### src/rtl/pipeline_ctrl_pkg.sv
// Shared processor definitions for the issue controller: register-field
// widths, default sizing, FSM encoding and the latency normalisation helper.
package pipeline_ctrl_pkg;

  localparam int NREG_DEF   = 8;
  localparam int MAXLAT_DEF = 3;
  localparam int REG_W      = 3;
  localparam int LAT_W      = 2;
  localparam int CNT_W      = 2;

  typedef enum logic [1:0] {
    ST_RUN     = 2'd0,
    ST_BR_WAIT = 2'd1,
    ST_FLUSH   = 2'd2
  } state_t;

  // A latency of 0 means single-cycle; anything beyond the slowest unit is
  // clamped so a counter can never outlive the real execution pipe.
  function automatic logic [CNT_W-1:0] eff_lat(input logic [LAT_W-1:0] lat,
                                               input int               maxlat);
    logic [CNT_W-1:0] l;
    l = (lat == '0) ? CNT_W'(1) : CNT_W'(lat);
    if (int'(l) > maxlat) l = CNT_W'(maxlat);
    return l;
  endfunction

endpackage

### src/rtl/pipeline_ctrl_scoreboard.sv
// Register scoreboard: one countdown per architectural register, the busy
// mask derived from those counters, and the RAW/WAW hazard compare for the
// instruction currently sitting in decode.
module pipeline_ctrl_scoreboard
  import pipeline_ctrl_pkg::*;
#(
  parameter int NREG   = NREG_DEF,
  parameter int MAXLAT = MAXLAT_DEF
) (
  input  logic             clk,
  input  logic             reset,
  input  logic [REG_W-1:0] rs1,
  input  logic [REG_W-1:0] rs2,
  input  logic             rs2_used,
  input  logic [REG_W-1:0] rd,
  input  logic             rd_we,
  input  logic [LAT_W-1:0] lat,
  input  logic             load,
  output logic [NREG-1:0]  busy_mask,
  output logic             hazard
);

  logic [CNT_W-1:0] cnt [NREG];

  // Load the destination counter on a writing issue (never for r0); every
  // other pending counter counts down regardless of pipeline state.
  always_ff @(posedge clk or posedge reset) begin
    if (reset) begin
      for (int i = 0; i < NREG; i++) cnt[i] <= '0;
    end else begin
      for (int i = 0; i < NREG; i++) begin
        if (i != 0 && load && rd == REG_W'(i))
          cnt[i] <= eff_lat(lat, MAXLAT);
        else if (cnt[i] != '0)
          cnt[i] <= cnt[i] - CNT_W'(1);
      end
    end
  end

  // Busy mask is a pure function of the counter flops; r0 is tied clear.
  always_comb begin
    busy_mask = '0;
    for (int i = 1; i < NREG; i++) busy_mask[i] = (cnt[i] != '0);
  end

  // Hazard when any operand actually read, or the written rd, is pending.
  always_comb begin
    hazard = busy_mask[rs1]
           | (rs2_used & busy_mask[rs2])
           | (rd_we & busy_mask[rd]);
  end

endmodule

### src/rtl/pipeline_ctrl.sv
// Issue controller: combines scoreboard hazards with a branch-resolution FSM
// to hold decode, flags the flush on a taken branch and counts stall cycles.
//
// Handshake: decode presents an instruction with dec_valid; it is consumed on
// the rising edge where issue=1 (issue = dec_valid & ~stall). While stall=1
// decode must hold the same instruction; with dec_valid=0 neither is raised.
module pipeline_ctrl
  import pipeline_ctrl_pkg::*;
#(
  parameter int NREG   = NREG_DEF,
  parameter int MAXLAT = MAXLAT_DEF
) (
  input  logic             clk,
  input  logic             reset,
  input  logic             dec_valid,
  input  logic [REG_W-1:0] dec_rs1,
  input  logic [REG_W-1:0] dec_rs2,
  input  logic             dec_rs2_used,
  input  logic [REG_W-1:0] dec_rd,
  input  logic             dec_rd_we,
  input  logic [LAT_W-1:0] dec_lat,
  input  logic             dec_is_branch,
  input  logic             ex_br_resolved,
  input  logic             ex_br_taken,
  output logic             stall,
  output logic             issue,
  output logic             is_branch_taken,
  output logic [NREG-1:0]  busy_mask,
  output logic [15:0]      stall_cnt,
  output state_t           dbg_state
);

  state_t state, state_nxt;
  logic   hazard;

  pipeline_ctrl_scoreboard #(.NREG(NREG), .MAXLAT(MAXLAT)) u_scoreboard (
    .clk       (clk),
    .reset     (reset),
    .rs1       (dec_rs1),
    .rs2       (dec_rs2),
    .rs2_used  (dec_rs2_used),
    .rd        (dec_rd),
    .rd_we     (dec_rd_we),
    .lat       (dec_lat),
    .load      (issue & dec_rd_we),
    .busy_mask (busy_mask),
    .hazard    (hazard)
  );

  assign stall           = dec_valid & (hazard | (state != ST_RUN));
  assign issue           = dec_valid & ~stall;
  assign is_branch_taken = (state == ST_FLUSH);
  assign dbg_state       = state;

  // FSM state register.
  always_ff @(posedge clk or posedge reset) begin
    if (reset) state <= ST_RUN;
    else       state <= state_nxt;
  end

  // Next state: a branch blocks issue until execute resolves it; a taken
  // branch spends exactly one cycle in FLUSH. Resolution is only looked at
  // in BR_WAIT, so a report in the branch's own issue cycle is ignored.
  always_comb begin
    state_nxt = state;
    case (state)
      ST_RUN:     if (issue && dec_is_branch) state_nxt = ST_BR_WAIT;
      ST_BR_WAIT: if (ex_br_resolved) state_nxt = ex_br_taken ? ST_FLUSH : ST_RUN;
      ST_FLUSH:   state_nxt = ST_RUN;
      default:    state_nxt = ST_RUN;
    endcase
  end

  // Saturating count of stalled cycles.
  always_ff @(posedge clk or posedge reset) begin
    if (reset)                              stall_cnt <= '0;
    else if (stall && stall_cnt != 16'hFFFF) stall_cnt <= stall_cnt + 16'd1;
  end

endmodule

### config.mk
export PLATFORM = ihp-sg13g2
export DESIGN_NAME = pipeline_ctrl
export DESIGN_NICKNAME = d
export VERILOG_FILES = /design/src/rtl/pipeline_ctrl_pkg.sv /design/src/rtl/pipeline_ctrl_scoreboard.sv /design/src/rtl/pipeline_ctrl.sv
export SDC_FILE = /design/constraint.sdc
export NUM_CORES = 1
export LEC_CHECK = 0
export ABC_AREA = 0
export BUFFER_PORTS_ARGS = -buffer_cell sg13g2_buf_2
export CORE_UTILIZATION = 50
export CTS_BUF_LIST = sg13g2_buf_4 sg13g2_buf_8
export DETAILED_ROUTE_END_ITERATION = 10
export PLACE_DENSITY = 0.74
export SYNTH_ARGS = -nofsm -noshare
export SYNTH_HDL_FRONTEND = slang
export SYNTH_SLANG_ARGS = --single-unit
### constraint.sdc
create_clock -name clk -period 4 [get_ports clk]
set_clock_uncertainty 0.1 [all_clocks]
set_input_delay 0.4 -clock clk [delete_from_list [all_inputs] [get_ports clk]]
set_output_delay 0.4 -clock clk [all_outputs]
set_load 0.01 [all_outputs]
==> metrics.log, run 1 <==
INFO  metric maxSlewViolCount = 0
INFO  metric period_minus_slack = between 1.5 and 2 ns
INFO  metric drcViolationCount = 0
INFO  metric post_cts_resize_count = 0
INFO  metric io_pins = 48
INFO  metric worstSetupStartpointType = register
INFO  metric numPortBuffers = 46
INFO  metric highest_count_cells_in_the_layout_ignoring_fill_and_taps = sg13g2_buf_2 (46), sg13g2_dfrbpq_1 (32), sg13g2_inv_1 (22)
INFO  metric pwr_density_cell = just under 200 mW/mm^2
INFO  metric synth.ff_latch_count = 32
INFO  metric coreArea = 0.006554 mm^2
INFO  metric setup_viol = 0
INFO  metric multi_input_area = between 0.0015 and 0.002 mm^2
INFO  metric holdWs = 0.1619 ns
INFO  metric tapCellCount = 0
INFO  metric ctsRootBufferMaster = sg13g2_buf_4
INFO  metric wl_metal4 = 93 um
INFO  metric area_of_the_die = 0.01393 mm^2
INFO  metric drv_cap = 0
INFO  metric design_area = 0.003954 mm^2
INFO  metric timing.critical_path.fanout_max = 6
INFO  metric yosys_warnings = 1
INFO  metric number_of_antenna_violations_at_the_first_check_in_global_routing = 0
INFO  metric wire_length_of_the_first_global_routing_pass = ~11000 um
INFO  metric path_class = reg -> out
INFO  metric cell_leakage_power = 0.1813 uW
INFO  metric syn_area = 0.003447 mm^2
INFO  metric fp-row-count = 21
INFO  metric clock_sink_count = 32
INFO  metric routedWlPerCell = 23.26 um
INFO  metric synth_area_per_cell = 15.89 um^2
INFO  metric required = 3.50 ns
INFO  metric route.vias.total = 1646
INFO  metric status = finished clean
INFO  metric grt_max_degree = 9
INFO  metric synth_seq_area_share = 45.48%
INFO  metric final_layout_size_suffix_gt1_share = 23.55%
INFO  metric critPathArrivalTime = 1.48 ns
INFO  metric routed_wl = 6421 um
INFO  metric netlist_instances = ~220
INFO  metric dp_hpwl = roughly 5100 um
INFO  metric synthesis.nets = 236
INFO  metric clkSlewWorstSetupHoldPaths = 0.03 ns
INFO  metric viasPerCell = 5.964
INFO  metric grtUsageTotal = 6.800%
INFO  metric drt_pre_antenna_iters = 4
INFO  metric ir_drop = 0.9482 mV
INFO  metric cts_tree = done
INFO  metric nNetsFinal = about 300
INFO  metric fill_cells = 357
INFO  metric finalCritPeriodShare = 49.45%
INFO  metric drv_fanout = 0
INFO  metric wirelength_metal2 = 3489 um
INFO  metric clock_latency_on_the_worst_skew_pair = 0.22 ns
INFO  metric worst_slew_margin_rel = between 80 and 90%
INFO  metric fmax = 505.6 MHz
INFO  metric antenna_cells = 0
INFO  metric initial_utilization = 52.60%
INFO  metric chipWidth = 118.0 um
INFO  metric initialDrtViolationCount = 80
INFO  metric ys_types = 29
INFO  metric seqCellArea = around 0.0016 mm^2
INFO  metric grt_setup_unrepaired = false
INFO  metric route.antenna.remaining_nets = 0
INFO  metric postCtsSetupBuffers = 0
INFO  metric grt_pass1_vias = ~1700
INFO  metric cts.htree.levels = 3
INFO  metric finalHoldViolations = 0
INFO  metric cts_hold_buffers = 0
INFO  metric cts_buffers = 9
INFO  metric worst-slew-pin-transition = 0.2604 ns
INFO  metric globalRoute.totalOverflow = 0
INFO  metric gp_routability_congestion = 0.5088
INFO  metric setup_crit_end_kind = output pin
INFO  metric clock_path_buffers = 2
INFO  metric fin_setup_tns = 0 ns
INFO  metric metal3_wirelength = 2824 um
INFO  metric flow.area_growth_from_synthesis = 14.68%
INFO  metric placed_cell_area = 0.003823 mm^2
INFO  metric chipHeight = 118.0 um
INFO  metric class_of_the_tightest_hold_or_removal_check = reg -> reg
INFO  metric final_common_cell = sg13g2_buf_2
==> state kept, by name (all words and copies together), names as in the netlist <==
name and count:
stall_cnt 16, dbg_state 2, u_scoreboard.cnt 14
==> area by class of cell <==
cell class	instances	share of cell area [%]
Clock buffer	9	3.304
Inverter	22	3.029
Multi-Input combinational cell	152	40.71
Sequential cell	32	39.65
Tie cell	1	0.1836
Timing Repair Buffer	60	13.13
==> worst max-delay path, stage by stage, from the launching register on <==
cell	delay, ns
sg13g2_dfrbpq_1	0.19
sg13g2_nor2_1	0.16
sg13g2_mux4_1	0.21
sg13g2_a221oi_1	0.10
sg13g2_nor3_2	0.16
sg13g2_nand3_1	0.28
sg13g2_inv_1	0.07
sg13g2_buf_2	0.09
==> cells in the mapped netlist, drive strengths merged <==
cell type	number	area, um^2
a21o	1	12.70
a21oi	25	270.3
a221oi	3	43.55
a22oi	3	32.55
and2	6	54.43
and3	2	25.40
and4	4	59.88
buf	10	143.3
dfrbpq	32	1568
inv	22	119.8
mux2	4	72.58
mux4	2	76.20
nand2	19	137.9
nand2b	6	54.43
nand3	20	181.4
nand4	10	108.9
nor2	14	101.6
nor2b	5	45.36
nor3	3	34.47
o21ai	11	99.79
or2	1	9.072
tielo	1	7.258
xor2	13	188.7
==> per-stage QoR <==
stage / cells / utilization [%] / total power, uW / setup WS (ns)
after CTS: 276 / 60.33 / 765.8 / 1.977
after global placement: 267 / 58.33 / 611.5 / 2.008
after detailed placement: 267 / 58.33 / 613.5 / 1.951
final: 276 / 60.33 / 759.2 / 2.022
after floorplan: 217 / - / 567.4 / 2.356
after global routing: 276 / 60.33 / 792.4 / 1.828
==> layer usage <==
metal	up-vias	part of all wire (%)	GRT usage [%]
Metal3	28	44	10.80
Metal4	5	1.4	0
Metal1	891	-	-
Metal2	722	54	17.19
Metal5	-	0.20	0
==> cell families after synthesis <==
group / Yosys count / synth area share, %
AOI/OAI and AO/OA: 43 / 13.31
xor gates and xnor gates: 13 / 5.474
muxes: 6 / 4.316
buffers and inverters: 32 / 7.632
DFF: 32 / 45.48
other: 1 / 0.2105
and+or+nand+nor: 90 / 23.58
==> power by group <==
| part | internal, uW | switching (uW) |
|---|---|---|
| sequential | 478 | 24.3 |
| clock | 82.0 | 70.3 |
| combinational | 49.5 | 55.2 |
| total | 609 | 150 |
==> worst paths after layout <==
kind,endpoint,start,depth (start not counted),slack [ns]
max in group asynchronous,stall_cnt[1],reset,4,2.86
min in group asynchronous,dbg_state[1],reset,2,0.40
min,u_scoreboard.cnt[8],u_scoreboard.cnt[8],1,0.16
min reg2reg,u_scoreboard.cnt[8],u_scoreboard.cnt[8],1,0.16
max reg2reg,stall_cnt[0],u_scoreboard.cnt[0],10,2.12
max,issue,u_scoreboard.cnt[0],7,2.02
(Power assumes the default switching activity.)
==> inputs of run 2 (changes only) <==
--- a/config.mk
+++ b/config.mk
@@ -10,7 +10,7 @@
 export CORE_UTILIZATION = 50
 export CTS_BUF_LIST = sg13g2_buf_4 sg13g2_buf_8
 export DETAILED_ROUTE_END_ITERATION = 10
-export PLACE_DENSITY = 0.74
+export PLACE_DENSITY = 0.77
 export SYNTH_ARGS = -nofsm -noshare
 export SYNTH_HDL_FRONTEND = slang
 export SYNTH_SLANG_ARGS = --single-unit
==> constraint.sdc (replaced) <==
create_clock -name clk -period 1.7 [get_ports clk]
set_clock_uncertainty 0.1 [all_clocks]
set_input_delay 0.17 -clock clk [delete_from_list [all_inputs] [get_ports clk]]
set_output_delay 0.17 -clock clk [all_outputs]
set_load 0.01 [all_outputs]
==> run 2 against run 1 <==
Total power up 140%. Critical path depth up 2. Largest power group unchanged. Worst setup slack worse by 1.9 ns. Critical endpoint is now stall. Sequential power up 140%. Global-route usage up 0.18 points. Sequential share of layout area down 1.9 points. Combinational power rose to 2.7 times the previous value.
==> metrics.log, run 2 (synthesis results as in run 1) <==
INFO  metric timing.critical_path.fanout_max = 6 (unchanged)
INFO  metric route.antenna.remaining_nets = 0 (unchanged)
INFO  metric io_pins = 48 (unchanged)
INFO  metric fin_util = 63.87% (+3.5 points)
INFO  metric fmax = ~620 MHz
INFO  metric setup_viol = 0 (unchanged)
INFO  metric grt_max_degree = 9 (unchanged)
INFO  metric worstSetupStartpointType = register
INFO  metric drcViolationCount = 0 (unchanged)
INFO  metric chipHeight = 118.0 um (unchanged)
INFO  metric seqCellArea = 0.001582 mm^2 (+0.93%)
INFO  metric initialDrtViolationCount = 81 (+1.3%)
INFO  metric drt_pre_antenna_iters = 4 (unchanged)
INFO  metric cts_tree = done
INFO  metric globalRoute.totalOverflow = 0 (unchanged)
INFO  metric ir_drop = 4.847 mV (+410%)
INFO  metric drv_fanout = 0 (unchanged)
INFO  metric clock_sink_count = 32 (unchanged)
INFO  metric tapCellCount = 0 (unchanged)
INFO  metric highest_count_cells_in_the_layout_ignoring_fill_and_taps = sg13g2_buf_2 (51), sg13g2_dfrbpq_1 (24), sg13g2_buf_1 (21)
INFO  metric clkSlewWorstSetupHoldPaths = 0.04 ns (about the same)
INFO  metric wire_length_of_the_first_global_routing_pass = 10780 um (+2.5%)
INFO  metric route.vias.total = 1738 (+5.6%)
INFO  metric ff2ff_setup_slack = 0.11 ns (-2.01 ns)
INFO  metric top_register = stall_cnt
INFO  metric finalCritPeriodShare = a little over nine tenths
INFO  metric finalPower = 1826 uW (+140%)
INFO  metric area_of_the_die = 0.01393 mm^2 (unchanged)
INFO  metric gp_routability_congestion = 0.5185 (+1.9%)
INFO  metric final_layout_size_suffix_gt1_share = 31.06% (+7.5 points)
INFO  metric pwr_density_cell = 436.2 mW/mm^2 (+130%)
INFO  metric drv_cap = 0 (unchanged)
INFO  metric viasPerCell = 5.932 (-0.54%)
INFO  metric post-place-ws = 0.1299 ns (-1.821 ns)
INFO  metric worst_slew_margin_rel = 91.03% (+1.4 points)
INFO  metric flow.area_growth_from_synthesis = 21.42%
INFO  metric cts_buffers = 9 (unchanged)
INFO  metric required = 1.43 ns (-2.07 ns)
INFO  metric maxSlewViolCount = 0 (unchanged)
INFO  metric status = finished clean
INFO  metric fin_setup_tns = 0 ns (unchanged)
INFO  metric clock_path_buffers = 2 (unchanged)
INFO  metric cts.htree.levels = 3 (unchanged)
INFO  metric path_class = reg -> out
INFO  metric routed_wl = 6642 um (+3.4%)
INFO  metric grt_pass1_vias = 1755 (+2.4%)
INFO  metric nNetsFinal = 314 (+5.7%)
INFO  metric clock_latency_on_the_worst_skew_pair = 0.22 ns (about the same)
INFO  metric routedWlPerCell = 22.67 um (-2.6%)
INFO  metric largest_register_ffs = 16 (unchanged)
INFO  metric worst-slew-pin-transition = 0.2249 ns (-0.03558 ns)
INFO  metric antenna_cells = 0 (unchanged)
INFO  metric coreArea = 0.006554 mm^2 (unchanged)
INFO  metric setup_crit_end_kind = output pin
INFO  metric chipWidth = 118.0 um (unchanged)
INFO  metric finalHoldViolations = 0 (unchanged)
INFO  metric class_of_the_tightest_hold_or_removal_check = in -> reg
INFO  metric critPathArrivalTime = 1.33 ns (-0.15 ns)
INFO  metric period_minus_slack = 1.601 ns
INFO  metric ctsRootBufferMaster = sg13g2_buf_4
INFO  metric initial_utilization = 52.60% (unchanged)
INFO  metric cell_leakage_power = 0.1701 uW (-6.2%)
INFO  metric numPortBuffers = 46 (unchanged)
INFO  metric grtUsageTotal = 6.977% (+0.18 points)
INFO  metric number_of_antenna_violations_at_the_first_check_in_global_routing = 0 (unchanged)
INFO  metric multi_input_area = 0.001633 mm^2 (+1.5%)
INFO  metric final_cell_count_no_fill = 293 (+6.2%)
INFO  metric fill_cells = 342 (-4.2%)
INFO  metric final_common_cell = sg13g2_buf_2
INFO  metric finalWorstSetupSlack = 0.09877 ns (-1.923 ns)
INFO  metric dp_hpwl = 5136 um (+0.52%)
INFO  metric fp-row-count = 21 (unchanged)
INFO  metric placed_cells_incl_taps = 271 (+1.5%)
[run 2: final timing paths]
path | from | endpoint | cells past startpoint
setup / recovery | u_scoreboard.cnt[3] | stall | 9
hold / removal | ex_br_taken | dbg_state[1] | 2
setup reg to reg | u_scoreboard.cnt[1] | stall_cnt[0] | 9
hold reg to reg | u_scoreboard.cnt[4] | u_scoreboard.cnt[4] | 1
max in group asynchronous | reset | stall_cnt[5] | 4
min in group asynchronous | reset | u_scoreboard.cnt[13] | 2
[run 2: report_power, final]
part / total [uW] / switching, uW / internal, uW
logic: 282 / 138 / 143
registers: 1180 / 58.4 / 1130
clock network: 360 / 167 / 193
[run 2: per-layer routing]
layer | wire [um] | vias to the layer above | GRT usage [%]
Metal5 | 0 | - | 0
Metal4 | 137 | 0 | 0
Metal3 | 2819 | 27 | 10.57
Metal2 | 3686 | 787 | 18.32
Metal1 | - | 924 | -
[run 2: repair_timing]
action | CTS | global route
pin swaps | 1 | 6
hold buffers | 0 | 1
setup buffers | 1 | 11
hold endpoints to repair | 0 | 1
resized for setup | 7 | 21
setup endpoints to repair | 2 | 5
[run 2: critical path: stages, from the launching register on]
cell and delay [ns]:
sg13g2_dfrbpq_2 0.19, sg13g2_nor2_2 0.10, sg13g2_inv_1 0.07, sg13g2_a221oi_1 0.16, sg13g2_o21ai_1 0.08, sg13g2_a22oi_1 0.16
sg13g2_buf_2 0.15, sg13g2_buf_8 0.09, sg13g2_a21oi_2 0.05, sg13g2_buf_2 0.08
[run 2: per-stage QoR]
| stage | instance area (um^2) | hold slack [ns] |
|---|---|---|
| 6_report | 4186 | 0.02745 |
| 5_1_grt | 4186 | 0.004897 |
| 4_1_cts | 4013 | 0.007770 |
| 3_5_place_dp | 3856 | 0.1532 |
| 3_3_place_gp | 3856 | 0.1492 |
| 2_1_floorplan | 3447 | 0.1368 |
[run 2: cell type report]
type	instances	share of cell area, %
tie	1	0.1734
inverter	22	2.991
sequential	32	37.80
clock buffer	9	3.121
timing repair buffer	77	16.91
multi-input combinational	152	39.01
